**src/rtl/parity_accumulator.sv**
```systemverilog
// parity_accumulator
//   Accumulates a frame of WIDTH-bit words by bitwise XOR and presents the
//   reduced word, its parity and the frame length once the frame closes.
//   A frame closes on a word flagged in_last, or on the MAX_LEN-th word,
//   whichever comes first. The result is held until the consumer takes it.
//   While the result is held, no input is accepted.
//
// Ports
//   clk        : clock; all state changes on its rising edge
//   rst_n      : asynchronous active-low reset
//   in_valid   : in_data / in_last / mode are valid this cycle
//   in_ready   : block accepts a word this cycle (high in ACC)
//   in_data    : word to accumulate
//   in_last    : this word closes the frame
//   mode       : 0 = XOR result, 1 = XNOR (inverted) result
//   out_valid  : result fields hold a completed frame (high in HOLD)
//   out_ready  : consumer takes the result this cycle
//   out_data   : bitwise XOR reduction of the frame (inverted if mode was 1)
//   out_parity : XOR of all out_data bits
//   out_count  : number of words in the frame (1..MAX_LEN)
module parity_accumulator #(
  parameter  int WIDTH   = 4,
  parameter  int MAX_LEN = 8,
  localparam int CW      = $clog2(MAX_LEN + 1)
) (
  input  logic             clk,
  input  logic             rst_n,
  input  logic             in_valid,
  output logic             in_ready,
  input  logic [WIDTH-1:0] in_data,
  input  logic             in_last,
  input  logic             mode,
  output logic             out_valid,
  input  logic             out_ready,
  output logic [WIDTH-1:0] out_data,
  output logic             out_parity,
  output logic [CW-1:0]    out_count
);

  typedef enum logic {
    ACC  = 1'b0,
    HOLD = 1'b1
  } state_t;

  state_t           state, state_nxt;
  logic [WIDTH-1:0] acc, acc_nxt;
  logic [CW-1:0]    cnt, cnt_nxt, cnt_inc;
  logic             mode_q, mode_nxt, eff_mode;
  logic [WIDTH-1:0] word_res;
  logic             close;
  logic [WIDTH-1:0] out_data_nxt;
  logic             out_parity_nxt;
  logic [CW-1:0]    out_count_nxt;

  // Both handshake flags are pure decodes of the state register.
  assign in_ready  = (state == ACC);
  assign out_valid = (state == HOLD);

  always_comb begin
    state_nxt      = state;
    acc_nxt        = acc;
    cnt_nxt        = cnt;
    mode_nxt       = mode_q;
    out_data_nxt   = out_data;
    out_parity_nxt = out_parity;
    out_count_nxt  = out_count;

    cnt_inc  = cnt + 1'b1;
    // The first word of a frame (cnt == 0) supplies the mode directly, so a
    // single-word frame uses the mode sampled on that same word.
    eff_mode = (cnt == '0) ? mode : mode_q;
    word_res = (acc ^ in_data) ^ {WIDTH{eff_mode}};
    close    = in_last || (cnt_inc == CW'(MAX_LEN));

    case (state)
      ACC: begin
        if (in_valid) begin
          acc_nxt  = acc ^ in_data;
          cnt_nxt  = cnt_inc;
          mode_nxt = eff_mode;
          if (close) begin
            state_nxt      = HOLD;
            out_data_nxt   = word_res;
            out_parity_nxt = ^word_res;
            out_count_nxt  = cnt_inc;
          end
        end
      end
      HOLD: begin
        if (out_ready) begin
          state_nxt = ACC;
          acc_nxt   = '0;
          cnt_nxt   = '0;
        end
      end
      default: state_nxt = ACC;
    endcase
  end

  always_ff @(posedge clk or negedge rst_n) begin
    if (!rst_n) begin
      state      <= ACC;
      acc        <= '0;
      cnt        <= '0;
      mode_q     <= 1'b0;
      out_data   <= '0;
      out_parity <= 1'b0;
      out_count  <= '0;
    end else begin
      state      <= state_nxt;
      acc        <= acc_nxt;
      cnt        <= cnt_nxt;
      mode_q     <= mode_nxt;
      out_data   <= out_data_nxt;
      out_parity <= out_parity_nxt;
      out_count  <= out_count_nxt;
    end
  end

endmodule

```
**config.mk**
```make
export PLATFORM = asap7
export DESIGN_NAME = parity_accumulator
export DESIGN_NICKNAME = d
export VERILOG_FILES = /design/src/rtl/parity_accumulator.sv
export SDC_FILE = /design/constraint.sdc
export NUM_CORES = 1
export LEC_CHECK = 0
export CORE_UTILIZATION = 50
export CORNER = BC
export CTS_BUF_LIST = BUFx4_ASAP7_75t_R
export CTS_CLUSTER_SIZE = 20
export DETAILED_ROUTE_END_ITERATION = 12
export DONT_BUFFER_PORTS = 1
export GPL_TIMING_DRIVEN = 0
export PLACE_DENSITY = 0.68
export SLEW_MARGIN = 40
export SYNTH_ARGS = -nofsm -noshare
export SYNTH_HDL_FRONTEND = slang
export SYNTH_SLANG_ARGS = --single-unit
```
**constraint.sdc**
```tcl
# times in ps, capacitances in fF
create_clock -name clk -period 220 [get_ports clk]
set_input_delay 33 -clock clk [delete_from_list [all_inputs] [get_ports clk]]
set_output_delay 33 -clock clk [all_outputs]
set_load 1 [all_outputs]
```
Word level (Yosys, flattened, before mapping)

Cells that the tools add are included.

Bits in registers: 19
Input bits: 10
Output and inout bits: 11
Word-level logic and storage cells: 30

Add/subtract/negate cells: 1
Equality and inequality tests: 3
Multiplexer cells: 10
Bitwise operators: 3
Reduce and logical (&&, ||, !) cells: 6

Operators by type and width:

| operator                                                       | number |
|---|---|
| 4-bit case mux with 2 select lines                             | 2 |
| 4-bit two-way mux                                              | 3 |
| 4-bit bitwise XOR                                              | 2 |
| 4-bit by 1-bit adder with 4-bit output (second input constant) | 1 |
| 4-bit == test (second input constant)                          | 1 |
| 4-bit zero test                                                | 1 |
| 1-bit two-way mux                                              | 4 |
| 2-bit != test (second input constant)                          | 2 |
| 2-bit AND reduction                                            | 2 |
| 4-bit parity                                                   | 1 |
| 3-bit AND reduction                                            | 1 |
| 1-bit case mux with 2 select lines                             | 1 |
| 1-bit logical OR                                               | 1 |
| 1-bit NOT                                                      | 1 |

Depth between registers and ports, before layout

Word-level depth: 6
Gate-level depth with buffers: 5
Mapped depth without buffers: 4

Worst setup path after synthesis

No wires, ideal clock.

Kind: register to register
Start: register state, in the netlist out_valid
End: register out_parity
Library setup time: 14.7 ps
Arrival time: 139.4 ps
Data required time: 205.3 ps
Setup slack: 65.9 ps
Stages on the path, launching flop included: 5
Path buffers: 1
Clock period less this slack: 154.1 ps
Path through: DFFASRHQNx1 AND2x2 BUFx2 NAND2x1 OA21x2

Cells in the longest elaborated chain, start to end: 2

Ends and longest elaborated chain:

| what                                 | line | RTL |
|---|---|---|
| start: declaration                   | 45   | `state_t state, state_nxt;` |
| start signal: assignment             | 110  | `state <= state_nxt;` |
| 1-bit NOT (no source line)           | --   |  |
| 3-bit AND reduction (no source line) | --   |  |
| end signal: assignment               | 115  | `out_parity <= out_parity_nxt;` |
| end: declaration                     | 36   | `output logic out_parity,` |

No other way between the ends.
A chain may end at the register's enable or synchronous reset.

Worst setup path after layout

Ends and elaborated chain as after synthesis.

==> metrics.cfg <==
[worst_setup_path]
start_kind = flop
path_class = reg -> reg
required_ps = 247
end_kind = flop
cp.arrival_ps = 195
worstPathMaxFanout = 10

[detailed_routing]
route.detailed.drc = 0
first_pass_iters = 2
vias = 1051
dr.first_iter.drc_count = 19
wl_per_cell_um = 1.392
dr_wl_m4_um = 28
m2Wirelength_um = 92
ant_nets = 0
wl_m3_um = 126
routed_wl_um = 259
via_per_inst = 5.651

[clock_network]
clock_sinks = 19
cts-root-buf = BUFx4
insertion_delay_ps = 38
cts_setup_buffers = 0
numCtsBuffers = 3
cts_resized = 0
h-tree-depth = 1
cts.clk_slew.worst_paths_ps = 16
cts_tree = done
clockBufferDepth = 2
hold_buffers = 7

[hold_path]
min_path_type = in -> async

[sta]
period_minus_slack_ps = 167.8
grt_setup_unrepaired = no
setup_viol = 0
clock_skew_ps = 1.524
max_slew_margin_pct = 81.33
drv_slew = 0
worst_slew_pin_slew_ps = 59.75
fin_tns_setup_ps = 0
timing.final.crit_share_pct = 76.29
hold_violations = 0
fmax_mhz = 5958

[run_status]
outcome = finished, final reports clean

[grt]
grt_pass1_wl_um = 436
grt_max_degree = 20
first_global_vias = 983
grt.total_usage_pct = 5.628
overflow = 0

[job]
drv_cap = 0

[pwr]
leakage_nw = 9.325
p_per_area_nw_per_um2 = 35120
finalPower_uw = 709.2
vdd_ir_drop_max_mv = 16.61

[placement]
portBuffers = 0
finalWeightedCongestion = 0.5002
place_hpwl_um = 204.8

[floorplanning]
die_w_um = 7.858
die-area_um2 = 61.75
start_util_pct = 51.90
fp.dieH_um = 7.858
core_um2 = 33.07
ios = 21
rows = 21

[cells_and_area]
layout-drive-gt1-share_pct = 35.42
final_cell_mix = DFFASRHQNx1, TIEHIx1, INVx1, OA21x2, BUFx2
area_growth_pct = 17.67
antenna_cells = 0
layout.nets = 155

[yosys]
synth_top_area_share_pct = 41.97
ys_top_cells_by_area = DFFASRHQNx1, OA21x2, XNOR2x2
syn_avg_cell_area_um2 = 0.1519
yosys.area.top_type = DFFASRHQNx1
synth_area_um2 = 17.16
synth_cell_types = 24
ys_warn_count = 1
synthCells = 113
synth-seq-cells = 19
yosysSeqAreaShare_pct = 41.97

-- cell usage after synthesis --
cell / instances
AND4x1: 1
AND2x4: 1
NOR3x1: 1
OAI21x1: 8
BUFx6f: 3
NOR2x2: 1
AND4x2: 1
BUFx2: 3
AOI21x1: 3
AND3x1: 2
INVx1: 13
AND2x2: 2
OR3x1: 8
OAI22x1: 4
AO21x1: 8
DFFASRHQNx1: 19
OA21x2: 13
AO31x2: 4
XOR2x2: 2
OR2x2: 1
NAND2x1: 6
XNOR2x2: 7
TIEHIx1: 1
NOR2x1: 1
-- logic make-up (layout without fill, tap and decap cells) --
group / Yosys count / in the layout / synth area share, %
compound gates: 40 / 40 / 28.12
xor+xnor: 9 / 9 / 8.411
simple gates: 25 / 25 / 14.10
flops: 19 / 19 / 41.97
buf+inv: 19 / 32 / 7.137
other cells: 1 / 19 / 0.2549
-- routing by layer --
layer | global-route usage, % | part of all wire (%)
M2 | 12.12 | 36
M3 | 11.22 | 49
M4 | 2.431 | 11
M5 | 1.945 | 4.6
M6 | 0 | 0
M7 | 0 | 0
-- per-stage QoR --
step                      cells  util (%)  setup slack (ps)  cell area (µm²)  hold WS, ps
after floorplan             131         -             65.95            17.95        16.10
after global placement      173     57.98             55.24            19.17        16.53
after detailed placement    173     57.98             54.19            19.17        16.51
after CTS                   184     60.63             52.96            20.05      0.04921
after global routing        186     61.07             48.39            20.19        1.256
final                       186     61.07             52.17            20.19       0.4856
-- worst max-delay path: stages (launching register included) --
cell	delay [ps]
DFFASRHQNx1	57
AND2x2	27
BUFx2	24
NAND2x1	25
OA21x2	22
-- area by class of cell --
type / instances / area [µm²]
buffer: 6 / 0.6561
clock buffer: 3 / 0.3062
clock inverter: 1 / 0.05832
fill: 163 / 12.87
inverter: 13 / 0.5686
multi-input combinational: 74 / 8.690
sequential: 19 / 7.203
tap: 42 / 1.225
tie: 19 / 0.8311
timing repair buffer: 9 / 0.6561
-- state kept, by name, indices dropped and copies added, names as in the netlist --
register	count
out_count	4
mode_q	1
out_parity	1
acc	4
out_valid	1
cnt	4
out_data	4
-- where the power goes --
part / internal [mW] / leakage [nW] / switching (mW)
Sequential: 0.205 / 2.19 / 0.0372
Combinational: 0.206 / 6.87 / 0.186
Clock: 0.0343 / 0.261 / 0.0406
-- worst paths after layout --
kind	from	end	slack, ps	depth (start not counted)
max	out_valid	out_parity	52	4
min	rst_n	out_parity	0.5	1
max reg2reg	out_valid	out_parity	52	4
min reg2reg	out_count[3]	out_count[3]	40	1
max in group asynchronous	rst_n	acc[2]	207	1
min in group clk	in_last	out_count[2]	3	2
No activity file was read; power rests on OpenSTA's default activity.
